### src/rtl/serial_twos_comp_unit.sv
// serial_twos_comp_unit: bit-serial LSB-first pass/negate/abs unit with one-word buffering
module serial_twos_comp_unit #(
  parameter int WIDTH      = 8,
  parameter bit AUTO_FRAME = 1'b0
) (
  input  logic       t_clk,
  input  logic       r,
  input  logic       i_valid,
  input  logic       i,
  input  logic       i_first,
  input  logic [1:0] mode,
  output logic       y,
  output logic       y_valid,
  output logic       y_first,
  output logic       y_last,
  output logic       ovf,
  output logic       frame_err
);
  localparam int CW = $clog2(WIDTH + 1);
  typedef enum logic {WAIT_FIRST, RECV} in_state_t;
  typedef enum logic {OUT_IDLE, OUT_SEND} out_state_t;
  in_state_t        in_state_q, in_state_d;
  out_state_t       out_state_q, out_state_d;
  logic [WIDTH-2:0] sreg_q, sreg_d;
  logic [CW-1:0]    cnt_q, cnt_d, ocnt_q, ocnt_d;
  logic [1:0]       mode_q, mode_d;
  logic             done_q, done_d, fe_q, fe_d;
  logic [WIDTH-1:0] oreg_q, oreg_d, word;
  logic             neg_q, neg_d, seen_q, seen_d, ovf_q, ovf_d;
  logic             start, restart, shift, xfer, olast;
  always_ff @(posedge t_clk) begin
    if (r) begin
      in_state_q  <= WAIT_FIRST;
      out_state_q <= OUT_IDLE;
      sreg_q      <= '0;
      cnt_q       <= '0;
      ocnt_q      <= '0;
      mode_q      <= '0;
      done_q      <= 1'b0;
      fe_q        <= 1'b0;
      oreg_q      <= '0;
      neg_q       <= 1'b0;
      seen_q      <= 1'b0;
      ovf_q       <= 1'b0;
    end else begin
      in_state_q  <= in_state_d;
      out_state_q <= out_state_d;
      sreg_q      <= sreg_d;
      cnt_q       <= cnt_d;
      ocnt_q      <= ocnt_d;
      mode_q      <= mode_d;
      done_q      <= done_d;
      fe_q        <= fe_d;
      oreg_q      <= oreg_d;
      neg_q       <= neg_d;
      seen_q      <= seen_d;
      ovf_q       <= ovf_d;
    end
  end
  // The incoming bit completes the word; earlier bits were shifted in from the top.
  assign word    = {i, sreg_q};
  assign start   = i_valid && in_state_q == WAIT_FIRST && (i_first || (AUTO_FRAME && done_q));
  assign restart = i_valid && in_state_q == RECV && i_first;
  assign shift   = i_valid && in_state_q == RECV && !i_first;
  assign xfer    = shift && cnt_q == CW'(WIDTH - 1);
  assign olast   = out_state_q == OUT_SEND && ocnt_q == CW'(WIDTH - 1);
  always_comb begin
    in_state_d = in_state_q;
    sreg_d     = sreg_q;
    cnt_d      = cnt_q;
    mode_d     = mode_q;
    done_d     = done_q | xfer;
    fe_d       = restart;
    if (start || restart) begin
      in_state_d = RECV;
      sreg_d     = word[WIDTH-1:1];
      cnt_d      = CW'(1);
      mode_d     = i_first ? mode : mode_q;
    end else if (shift) begin
      in_state_d = xfer ? WAIT_FIRST : RECV;
      sreg_d     = word[WIDTH-1:1];
      cnt_d      = xfer ? '0 : cnt_q + CW'(1);
    end
  end
  // A transfer on the last output cycle reloads the shifter so words stream without a gap.
  always_comb begin
    out_state_d = out_state_q;
    oreg_d      = oreg_q;
    ocnt_d      = ocnt_q;
    neg_d       = neg_q;
    seen_d      = seen_q;
    ovf_d       = ovf_q;
    if (xfer) begin
      out_state_d = OUT_SEND;
      oreg_d      = word;
      ocnt_d      = '0;
      neg_d       = mode_q == 2'b01 || (mode_q == 2'b10 && word[WIDTH-1]);
      seen_d      = 1'b0;
      ovf_d       = (mode_q[0] ^ mode_q[1]) && word == {1'b1, {(WIDTH-1){1'b0}}};
    end else if (out_state_q == OUT_SEND) begin
      out_state_d = olast ? OUT_IDLE : OUT_SEND;
      oreg_d      = oreg_q >> 1;
      ocnt_d      = olast ? '0 : ocnt_q + CW'(1);
      seen_d      = seen_q | oreg_q[0];
    end
  end
  always_comb begin
    y_valid   = out_state_q == OUT_SEND;
    y         = y_valid & (oreg_q[0] ^ (neg_q & seen_q));
    y_first   = y_valid && ocnt_q == '0;
    y_last    = olast;
    ovf       = olast & ovf_q;
    frame_err = fe_q;
  end
endmodule
### config.mk
export PLATFORM = ihp-sg13g2
export DESIGN_NAME = serial_twos_comp_unit
export DESIGN_NICKNAME = d
export VERILOG_FILES = /design/src/rtl/serial_twos_comp_unit.sv
export SDC_FILE = /design/constraint.sdc
export NUM_CORES = 1
export LEC_CHECK = 0
export ABC_CLOCK_PERIOD_IN_PS = 2000
export BUFFER_PORTS_ARGS = -buffer_cell sg13g2_buf_4
export CORE_MARGIN = 30
export CORE_UTILIZATION = 63
export CTS_CLUSTER_DIAMETER = 120
export CTS_CLUSTER_SIZE = 7
export DETAILED_ROUTE_END_ITERATION = 8
export GPL_TIMING_DRIVEN = 0
export PLACE_DENSITY_LB_ADDON = 0.25
export SETUP_SLACK_MARGIN = 0.05
export SLEW_MARGIN = 20
export SYNTH_ARGS = -nofsm -noshare
export SYNTH_HDL_FRONTEND = slang
export SYNTH_SLANG_ARGS = --single-unit
### constraint.sdc
create_clock -name t_clk -period 2 [get_ports t_clk]
set_input_delay 0.6 -clock t_clk [delete_from_list [all_inputs] [get_ports t_clk]]
set_output_delay 0.6 -clock t_clk [all_outputs]
set_load 0.05 [all_outputs]
After elaboration in Yosys (flattened, before gate mapping)

Index checks and enable logic that the tools add are counted.

Flip-flop bits (word level): 31
Word-level logic and storage cells: 59
Input bits: 7
Output and inout port bits: 6

Eq/ne operators: 5
Bitwise logic cells: 7
Reductions and logical operators: 19
Mux-type cells: 14
$add $sub $neg: 2

Operators by type and width:

| kind                                                | number |
|---|---|
| 2-to-1 mux 8 bit                                    | 2 |
| 2-to-1 mux 7 bit                                    | 2 |
| logical AND 1 bit                                   | 10 |
| adder 4 x 1 -> 4 bit, second input constant         | 2 |
| equality test 4 x 3 -> 1 bit, second input constant | 2 |
| equality test 8 bit, second input constant          | 1 |
| 2-to-1 mux 1 bit                                    | 8 |
| 2-to-1 mux 4 bit                                    | 2 |
| logical NOT 4 bit                                   | 1 |
| nonzero test 2 bit                                  | 2 |
| OR reduction 2 bit                                  | 2 |
| AND 1 bit                                           | 3 |
| equality test 2 x 1 -> 1 bit, second input constant | 1 |
| equality test 2 bit, second input constant          | 1 |
| logical OR 1 bit                                    | 2 |
| AND reduction 2 bit                                 | 1 |
| XOR 1 bit                                           | 2 |
| logical NOT 1 bit                                   | 1 |
| inverter 1 bit                                      | 1 |
| bitwise OR 1 bit                                    | 1 |

Depth between registers and ports, before layout

Gate-level depths: netlist (run 1).

Word-level depth: 6
Depth in mapped cells: 5
Gate-level depth less buffers: 4

Least setup slack after synthesis (run 1)

Ideal clock, no wire load.

Path type: reg2out
Start point: register out_state_q (netlist: y_valid)
End point: output ovf
Stages on the path, launching flop included: 6
Arrival time: 1.348 ns
Data required time: 1.400 ns
Path buffers: 2
Slack: 0.052 ns
Cells stage by stage: dfrbpq_1 -> buf_8 -> buf_8 -> nand4_1 -> nor2_1 -> and2_1

Cells in the longest elaborated chain, start to end: 2

RTL lines:

| item                     | line | text |
|---|---|---|
| start: declaration       | 23   | `out_state_t out_state_q, out_state_d;` |
| start signal: assignment | 47   | `out_state_q <= out_state_d;` |
| logical AND 1 bit        | 66   | `assign olast = out_state_q == OUT_SEND && ocnt_q == CW'(WIDTH - 1);` |
| via y_last               | 15   | `output logic y_last,` |
| AND 1 bit                | 112  | `ovf = olast & ovf_q;` |
| end: declaration         | 16   | `output logic ovf,` |

The timed path passes the listed nets, and every way through them passes these cells.

Worst setup path after layout (run 1)

Start point: register out_state_q (netlist: y_valid)
End point: output ovf

Cells in the longest elaborated chain, start to end: 2

RTL lines:

| item              | line |
|---|---|
| logical AND 1 bit | 66 |
| AND 1 bit         | 112 |

Every way passes these cells.

==> results.md, run 1 <==
* Crit start category: flop
* CTS Hold Bufs at 0
* Most frequent CP cell: buf_8
* Max Slew Vio Count at 0
* Crit path largest cell delay at between 0.2 and 0.25 ns
* Initial DRC count at 60
* Die width at between 100 and 150 um
* Switching power total at 166.1 uW
* Relative slew slack at between 90% and 100%
* Post_cts resized at 0
* DRC at 0
* Core ar. at ~4300 um^2
* Worst EP arrival at 1.23 ns
* Synthesized area at ~2800 um^2
* Setup TNS at 0 ns
* Vias per inst at approximately 5.5
* Status: finished clean
* CTS tree: done
* Port Buffers at 11
* Seq/Total Area, Yosys at 54.00%
* Vias in the first global route at roughly 1200
* Ys Warns at 1
* Int Pwr at roughly 950 uW
* Die Y at approximately 130 um
* Die Area at roughly 16000 um^2
* Filler cell count at approximately 180
* Share of cells above drive strength 1 at 14.55%
* RR Startpoint: in_state_q
* CTS max path bufs at 2
* Final Skew at 0.008573 ns
* # H-tree levels at 3
* Switching share of power at roughly 15%
* Clock Tree Root: buf_2
* Routed WL per cell at roughly 21 um
* Leak Pwr at 76.67 nW
* Max-fanout violation count at 0
* Unrepaired setup endpoints after global routing: no
* First-pass GRT wire length at 7156 um
* Worst-Margin Slew at 0.1835 ns
* Commonest non-fill, non-tap cells in the layout: dfrbpq_1 (31), tiehi (31), nor2_1 (27)
* Worst-Skew Late Latency at approximately 0.24 ns
* CP top delay family: buffers and inverters
* Final hold violation count at 0
* Critical Path Fanout Max at 8
* Critical path cell sequence: buf_8 -> buf_8 -> buf_2 -> nand4_1 -> nor2_1 -> and2_1 -> buf_4
* Num CTS Buffers at 9
* Avg Inst Size Synth at roughly 18 um^2
* Pwr per Cell Area at between 300 and 400 nW/um^2
* Max stage delay cell, worst path: dfrbpq_1
* Post-Layout Cell Count at roughly 210
* N_taps at 0
* Register share of total power at 75.7%
* Crit end category: output port
* GRT Util Overall at just over 4%
* Hold_sp: cnt_q[3]
* Worst min-delay path class: flop to flop
* Hpwl dp at 3564 um
* Post-DRT Antenna Nets at 0
* Clk slew on worst S/H paths at around 0.05 ns
* Combinational Power Share at 4.2%
* Fin crit share at 91.35%
* Std-Cell Rows at 17
* Peak supply drop at about 2.5 mV
* Multi-input logic area at 1127 um^2
* Unique masters post-synth at 26
* Max-cap viol count at 0
* Worst R2R End: ovf_q
* Largest net degree at the start of global routing at 9
* Min-Delay Path Depth at 2
* I/O pin cnt at 13
* Worst Path Buf+Inv at 4
* Setup slack, reg-to-reg at between 0.8 and 0.9 ns
* Max Clock Freq at between 500 and 600 MHz
* Hold EP: cnt_q[3]
* First-pass DRT Iterations at 4
* Register area at approximately 1500 um^2
* Util after Layout at about four fifths
* Worst EP required at 1.40 ns
* Placer Congestion at 0.4853
* Fin area at approximately 3300 um^2
* Post-CTS setup buffer count at 0
* Placed cell areas at about 3200 um^2
* Tmin final at roughly 1.8 ns
* Worst reg-to-reg path cell count at 6
* Crit Path Class: flop to output port
* Mapped Cells at about 160
* GRT overflow at 0
* Starting density of the core at between 60% and 70%
* Final wirelength at 4463 um
* Inserted Diodes at 0
* Initial antenna violation count at 0
* # setup viols final at 0
* Seq cells post-synth at 31
* Clock share of power at about a fifth
* Placed Cells at approximately 200
* Area added between synthesis and finish at 18.13%
* CTS sink cnt at 31
* Final nets at ~220
* Detailed-route via count at 1168
registers in the layout, summed over array words and instances, names as in the netlist:
name        count
cnt_q           4
frame_err       1
in_state_q      1
mode_q          2
neg_q           1
ocnt_q          4
oreg_q          8
ovf_q           1
seen_q          1
sreg_q          7
y_valid         1
per-stage QoR:
step                hold WS (ns)  worst slack [ns]  power, mW
floorplan                 0.2464           0.05217     0.8884
global placement          0.2583            0.5659     0.9006
detailed placement        0.2667            0.3576     0.9042
CTS                       0.2791           0.08547      1.122
global route              0.2923           0.07685      1.148
finish                    0.2727            0.1730      1.118
power by group through the flow:
stage	registers, mW	clock network (mW)	logic, mW
after floorplan	0.858	0	0.0300
after global placement	0.859	0	0.0421
after detailed placement	0.859	0	0.0452
after CTS	0.846	0.230	0.0453
after global routing	0.846	0.250	0.0522
final	0.847	0.224	0.0471
per-layer routing:
layer	vias up	routed length, um	GRT usage [%]
Metal3	20	1884	6.415
Metal1	626	-	-
Metal4	0	57	0
Metal5	-	0	0
Metal2	522	2520	10.49
cell type report:
class / count / share of cell area, %
clock buffers: 9 / 2.458
multi-input cells: 111 / 33.92
tie cells: 31 / 6.772
repair buffers: 17 / 6.171
clock inverters: 1 / 0.1638
flip-flops and latches: 31 / 45.71
inverters: 5 / 0.8192
plain buffers: 8 / 3.987
cell usage after synthesis (all sizes together):
cell type / instances / area (um^2)
nand4: 3 / 32.66
a21o: 1 / 12.70
buf: 8 / 132.5
or3: 1 / 14.52
dfrbpq: 31 / 1519
xor2: 3 / 43.55
nor2: 27 / 196.0
mux2: 13 / 235.9
nand2: 12 / 87.09
o21ai: 3 / 27.22
and2: 3 / 27.22
nand2b: 6 / 65.32
nor4: 3 / 32.66
nand3: 1 / 9.072
inv: 5 / 27.22
xnor2: 2 / 29.03
nor3: 12 / 116.1
nor2b: 7 / 63.50
tiehi: 1 / 7.258
nand3b: 2 / 25.40
a21oi: 12 / 108.9
how the worst max path moves through the flow:
stage	end	slack (ns)	cells after the start	from
after floorplan	ovf	0.05	5	y_valid
after global placement	ovf	0.57	6	y_valid
after detailed placement	ovf	0.36	7	y_valid
after CTS	ovf	0.09	7	y_valid
after global routing	ovf	0.08	7	y_valid
final	ovf	0.17	7	y_valid
kinds of logic (layout without fill, tap and decap cells):
group	after synthesis	count (layout)	synth area share, %
buffers and inverters	13	40	5.677
AO/OA/AOI/OAI	16	16	5.290
other	1	31	0.2581
AND/OR/NAND/NOR	77	77	23.81
flip-flops	31	31	54.00
multiplexers	13	13	8.387
XOR/XNOR	5	5	2.581
worst min-delay path, stage by stage (launching register included):
cell and delay, ns:
dfrbpq_1 0.18, nand2_1 0.03, a21oi_1 0.03
Note: power is estimated with default switching activity, not from simulation.
==> inputs of run 2 (changes only) <==
Settings changed: CORE_MARGIN 30 to 25.
==> run 2 against run 1 <==
Compared with the run above:
- sequential share of layout area shrank 0.10 points
- utilization grew 0.17 points
- die area shrank 15%
- critical endpoint unchanged
- worst setup slack lost 0.013 ns
- clock skew shrank 0.0018 ns
- wire length shrank 4.7%
- final area grew 0.22%
- register-to-register slack is essentially flat
- clock-buffer cell count is the same
==> results.md, run 2 (same netlist as run 1, synthesis figures left out) <==
* Vias per inst at 5.416 (was 5.484)
* Critical Path Fanout Max at 8 (unchanged)
* Area added between synthesis and finish at 18.39% (was 18.13%)
* Largest regs: oreg_q (8), sreg_q (7) (unchanged)
* Detailed-route via count at 1159 (was 1168)
* Core ar. at 4257 um^2 (unchanged)
* CTS max path bufs at 2 (unchanged)
* Clock Tree Root: buf_2 (unchanged)
* Crit Path Class: flop to output port (unchanged)
* Routed WL per cell at 19.87 um (was 20.95 um)
* GRT Util Overall at 4.722% (was 4.111%)
* Status: finished clean (unchanged)
* Port Buffers at 11 (unchanged)
* Max Slew Vio Count at 0 (unchanged)
* Metal2 WL at 2287 um (was 2520 um)
* Final nets at 222 (was 221)
* Worst EP arrival at 1.24 ns (was 1.23 ns)
* I/O pin cnt at 13 (unchanged)
* Fin area at 3329 um^2 (was 3322 um^2)
* Max stage delay cell, worst path: dfrbpq_1 (unchanged)
* Leak Pwr at 77.56 nW (was 76.67 nW)
* Metal4 WL at 176 um (was 57 um)
* Die width at 116.8 um (was 126.8 um)
* Worst min-delay path class: flop to flop (unchanged)
* DRC at 0 (unchanged)
* Post-DRT Antenna Nets at 0 (unchanged)
* Biggest register: oreg_q (unchanged)
* Worst EP required at 1.40 ns (about the same)
* GRT overflow at 0 (unchanged)
* Relative slew slack at 92.64% (was 92.68%)
* Std-Cell Rows at 17 (unchanged)
* Worst Path Buf+Inv at 4 (unchanged)
* Crit end category: output port (unchanged)
* Initial antenna violation count at 0 (unchanged)
* Final Skew at 0.006748 ns (was 0.008573 ns)
* Most frequent CP cell: buf_8 (unchanged)
* Commonest non-fill, non-tap cells in the layout: dfrbpq_1 (31), tiehi (31), nor2_1 (27) (unchanged)
* CP top delay family: buffers and inverters (unchanged)
* Starting density of the core at 66.07% (unchanged)
* Initial DRC count at 67 (was 60)
* Final wirelength at 4253 um (was 4463 um)
* Num CTS Buffers at 9 (unchanged)
* Metal3 WL at 1768 um (was 1884 um)
* # H-tree levels at 3 (unchanged)
* Fin crit share at 92.00% (was 91.35%)
* First-pass DRT Iterations at 4 (unchanged)
* CTS tree: done (unchanged)
* Inserted Diodes at 0 (unchanged)
* Setup TNS at 0 ns (unchanged)
* Util after Layout at 78.22% (was 78.05%)
* First-pass GRT wire length at 7084 um (was 7156 um)
* Worst hold slack at 0.2827 ns (was 0.2727 ns)
* Tmin final at 1.840 ns (was 1.827 ns)
* Share of cells above drive strength 1 at 14.49% (was 14.55%)
* Worst-Margin Slew at 0.1845 ns (was 0.1835 ns)
* Hpwl dp at 3355 um (was 3564 um)
* Clk slew on worst S/H paths at 0.05 ns (about the same)
* Crit start category: flop (unchanged)
* Worst-Skew Late Latency at 0.23 ns (was 0.24 ns)
* Placed cell areas at 3233 um^2 (unchanged)
* Final hold violation count at 0 (unchanged)
* Placer Congestion at 0.4896 (was 0.4853)
* Max FFs per register at 8 (unchanged)
* Crit path largest cell delay at 0.21 ns (about the same)
* Die Y at 116.8 um (was 126.8 um)
* CTS Hold Bufs at 0 (unchanged)
* Max Clock Freq at 543.5 MHz (was 547.3 MHz)
* Critical path cell sequence: buf_8 -> buf_8 -> buf_2 -> nand4_1 -> nor2_1 -> and2_1 -> buf_4 (unchanged)
* Largest net degree at the start of global routing at 9 (unchanged)
* CTS sink cnt at 31 (unchanged)
* Peak supply drop at 1.868 mV (was 2.458 mV)
* # setup viols final at 0 (unchanged)
* Max-cap viol count at 0 (unchanged)
* Max-fanout violation count at 0 (unchanged)
* Vias in the first global route at 1151 (was 1185)
* Pwr per Cell Area at 334.8 nW/um^2 (was 336.5 nW/um^2)
* N_taps at 0 (unchanged)
* Die Area at 13650 um^2 (was 16080 um^2)
* Unrepaired setup endpoints after global routing: no (unchanged)
run 2: report_power, final:
part / total, mW / internal [mW] / switching [mW]
Combinational: 0.0466 / 0.0198 / 0.0268
Clock: 0.221 / 0.0894 / 0.132
Sequential: 0.847 / 0.843 / 0.00375
run 2: metal layers:
layer / track usage (%) / up-vias / share of wire [%]
Metal3: 6.993 / 33 / 42
Metal5: 0 / - / 0.49
Metal4: 0 / 4 / 4.1
Metal2: 12.55 / 496 / 54
Metal1: - / 626 / -
run 2: final timing paths:
kind	from	end	slack [ns]	cells after the start
setup / recovery	y_valid	ovf	0.16	7
hold / removal	cnt_q[3]	cnt_q[3]	0.28	2
setup reg to reg	in_state_q	ovf_q	0.85	6
hold reg to reg	cnt_q[3]	cnt_q[3]	0.28	2
run 2: timing repair:
action / in CTS / in global routing
setup endpoints to repair: 0 / 1
setup buffers: 0 / 1
gates resized for setup: 0 / 1
run 2: worst register-to-register path: stages (launching register included):
cell      delay, ns
dfrbpq_1       0.23
nand2_1        0.13
nor3_2         0.18
buf_8          0.12
buf_1          0.16
nand4_1        0.14
o21ai_1        0.06
run 2: final cells by class:
| type | instances | area (um^2) |
|---|---|---|
| Inverter | 5 | 27.22 |
| Timing Repair Buffer | 18 | 212.3 |
| Buffer | 8 | 132.5 |
| Tie cell | 31 | 225.0 |
| Multi-Input combinational cell | 111 | 1127 |
| Clock buffer | 9 | 81.65 |
| Clock inverter | 1 | 5.443 |
| Sequential cell | 31 | 1519 |
| Fill cell | 179 | 927.2 |
run 2: through the flow:
step	power [mW]	instances	worst slack, ns
after floorplan	0.8884	186	0.05217
after global placement	0.9006	197	0.5674
after detailed placement	0.9040	203	0.3477
after CTS	1.119	213	0.08666
after global routing	1.151	214	0.06775
final	1.115	214	0.1600
==> inputs of run 3 (changes only) <==
Settings changed: ABC_CLOCK_PERIOD_IN_PS 2000 to 2250, CORE_MARGIN 25 to 20.
Clock period 2 ns to 2.25 ns, I/O delays scaled along.
==> run 3 against run 2 <==
Compared with the run above:
- sequential share of layout area grew 0.12 points
- utilization grew 4.7 points
- critical path depth is the same
- first-iteration DRC count shrank 1.5%
- via count grew 7.0%
- sequential cell count is the same
- register-to-register slack gained 0.23 ns
- clock skew is essentially flat
==> results.md, run 3 (same netlist as run 1, synthesis figures left out) <==
* First-pass GRT wire length at 7488 um (was 7084 um)
* Starting density of the core at 70.20% (was 66.07%)
* First-pass DRT Iterations at 4 (unchanged)
* Inserted Diodes at 0 (unchanged)
* Worst EP arrival at 1.28 ns (was 1.24 ns)
* # H-tree levels at 3 (unchanged)
* Status: finished clean (unchanged)
* Area added between synthesis and finish at 18.06% (was 18.39%)
* Routed WL per cell at 20.91 um (was 19.87 um)
* CP top delay family: buffers and inverters (unchanged)
* Biggest register: oreg_q (unchanged)
* Die Y at 106.8 um (was 116.8 um)
* CTS Hold Bufs at 0 (unchanged)
* Max FFs per register at 8 (unchanged)
* Pre-CTS setup slack at 0.5518 ns (was 0.3477 ns)
* Initial antenna violation count at 0 (unchanged)
* Most frequent CP cell: buf_8 (unchanged)
* Post-DRT Antenna Nets at 0 (unchanged)
* Max Slew Vio Count at 0 (unchanged)
* CTS tree: done (unchanged)
* Worst reg-to-reg path cell count at 6 (unchanged)
* Clk slew on worst S/H paths at 0.05 ns (about the same)
* Max-fanout violation count at 0 (unchanged)
* Fin crit share at 87.05%
* Port Buffers at 11 (unchanged)
* Max-cap viol count at 0 (unchanged)
* Worst-Skew Late Latency at 0.23 ns (about the same)
* Levels on crit path at 7 (unchanged)
* Post_cts resized at 0 (unchanged)
* Crit end category: output port (unchanged)
* Tmin final at 1.959 ns
* CTS max path bufs at 2 (unchanged)
* Peak supply drop at 3.132 mV (was 1.868 mV)
* # setup viols final at 0 (unchanged)
* Worst min-delay path class: flop to flop (unchanged)
* Worst Path Buf+Inv at 4 (unchanged)
* Largest net degree at the start of global routing at 9 (unchanged)
* Share of cells above drive strength 1 at 14.08% (was 14.49%)
* Worst hold slack at 0.2726 ns (was 0.2827 ns)
* Leak Pwr at 62.34 nW (was 77.56 nW)
* Min-Delay Path Depth at 2 (unchanged)
* Final Skew at 0.006385 ns (was 0.006748 ns)
* Critical path cell sequence: buf_8 -> buf_8 -> buf_1 -> nand4_1 -> nor2_1 -> and2_1 -> buf_4 (was buf_8 -> buf_8 -> buf_2 -> nand4_1 -> nor2_1 -> and2_1 -> buf_4)
* Commonest non-fill, non-tap cells in the layout: dfrbpq_1 (31), tiehi (31), nor2_1 (27) (unchanged)
* Metal4 WL at 166 um (was 176 um)
* Hpwl dp at 3438 um (was 3355 um)
* Max Clock Freq at 510.6 MHz
* N_taps at 0 (unchanged)
* Std-Cell Rows at 16 (was 17)
* Die Area at 11410 um^2 (was 13650 um^2)
* Clock Tree Root: buf_2 (unchanged)
* Final hold violation count at 0 (unchanged)
* Final wirelength at 4454 um (was 4253 um)
* Final nets at 221 (was 222)
* Crit start category: flop (unchanged)
* Relative slew slack at 92.24% (was 92.64%)
* GRT Util Overall at 6.200% (was 4.722%)
* DRC at 0 (unchanged)
* Worst EP required at 1.57 ns (was 1.40 ns)
* CTS sink cnt at 31 (unchanged)
* Post-CTS setup buffer count at 0 (unchanged)
* Metal2 WL at 2372 um (was 2287 um)
* Die width at 106.8 um (was 116.8 um)
* Fin area at 3320 um^2 (was 3329 um^2)
* Crit path largest cell delay at 0.21 ns (about the same)
* Placer Congestion at 0.4973 (was 0.4896)
* Initial DRC count at 66 (was 67)
* GRT overflow at 0 (unchanged)
* Setup TNS at 0 ns (unchanged)
* Num CTS Buffers at 9 (unchanged)
* Core ar. at 4006 um^2 (was 4257 um^2)
* Vias per inst at 5.822 (was 5.416)
* Crit Path Class: flop to output port (unchanged)
* Max stage delay cell, worst path: dfrbpq_1 (unchanged)
* Vias in the first global route at 1205 (was 1151)
* I/O pin cnt at 13 (unchanged)
* Largest regs: oreg_q (8), sreg_q (7) (unchanged)
* Metal3 WL at 1915 um (was 1768 um)
* Worst Setup Slack, final at 0.2915 ns (was 0.1600 ns)
* Placed cell areas at 3233 um^2 (unchanged)
* Pwr per Cell Area at 298.9 nW/um^2 (was 334.8 nW/um^2)
* Overall Power at 992.6 uW (was 1.115 mW)
* Worst-Margin Slew at 0.1945 ns (was 0.1845 ns)
* Critical Path Fanout Max at 8 (unchanged)
* Unrepaired setup endpoints after global routing: no (unchanged)
* Detailed-route via count at 1240 (was 1159)
## run 3: cell count changes in the layout (fill, tap and decap cells not counted)
cell and change:
buf_2 -1
## run 3: worst register-to-register path, delay by kind of cell, from the launching register on
family	cells	stage delay [ns]
AND/OR/NAND/NOR	4	0.51
flip-flops	1	0.23
buffers and inverters	2	0.28
## run 3: final timing paths
kind / startpoint / end / slack (ns)
worst max-delay path: y_valid / ovf / 0.29
worst min register to register: cnt_q[3] / cnt_q[3] / 0.27
worst max register to register: in_state_q / oreg_q[4] / 1.08
worst min-delay path: cnt_q[3] / cnt_q[3] / 0.27
## run 3: power by group
part | switching [mW] | internal (mW)
Combinational | 0.0246 | 0.0176
Sequential | 0.00358 | 0.749
Clock | 0.118 | 0.0795
## run 3: area by class of cell
cell class                      count  area (um^2)
Sequential cell                    31         1519
Multi-Input combinational cell    111         1127
Fill cell                         154        685.8
Tie cell                           31        225.0
Inverter                            5        27.22
Timing Repair Buffer               17        203.2
Clock buffer                        9        81.65
Buffer                              8        132.5
Clock inverter                      1        5.443
## run 3: metal layers
metal | global-route usage (%) | vias to the layer above | share of wire, %
Metal3 | 9.073 | 50 | 43
Metal1 | - | 628 | -
Metal2 | 16.72 | 562 | 53
Metal4 | 0 | 0 | 3.7
Metal5 | 0 | - | 0
## run 3: per-stage QoR
stage               utilization (%)  cells
CTS                           82.88    213
finish                        82.88    213
detailed placement            80.71    203
floorplan                         -    186
global route                  82.88    213
global placement              79.62    197
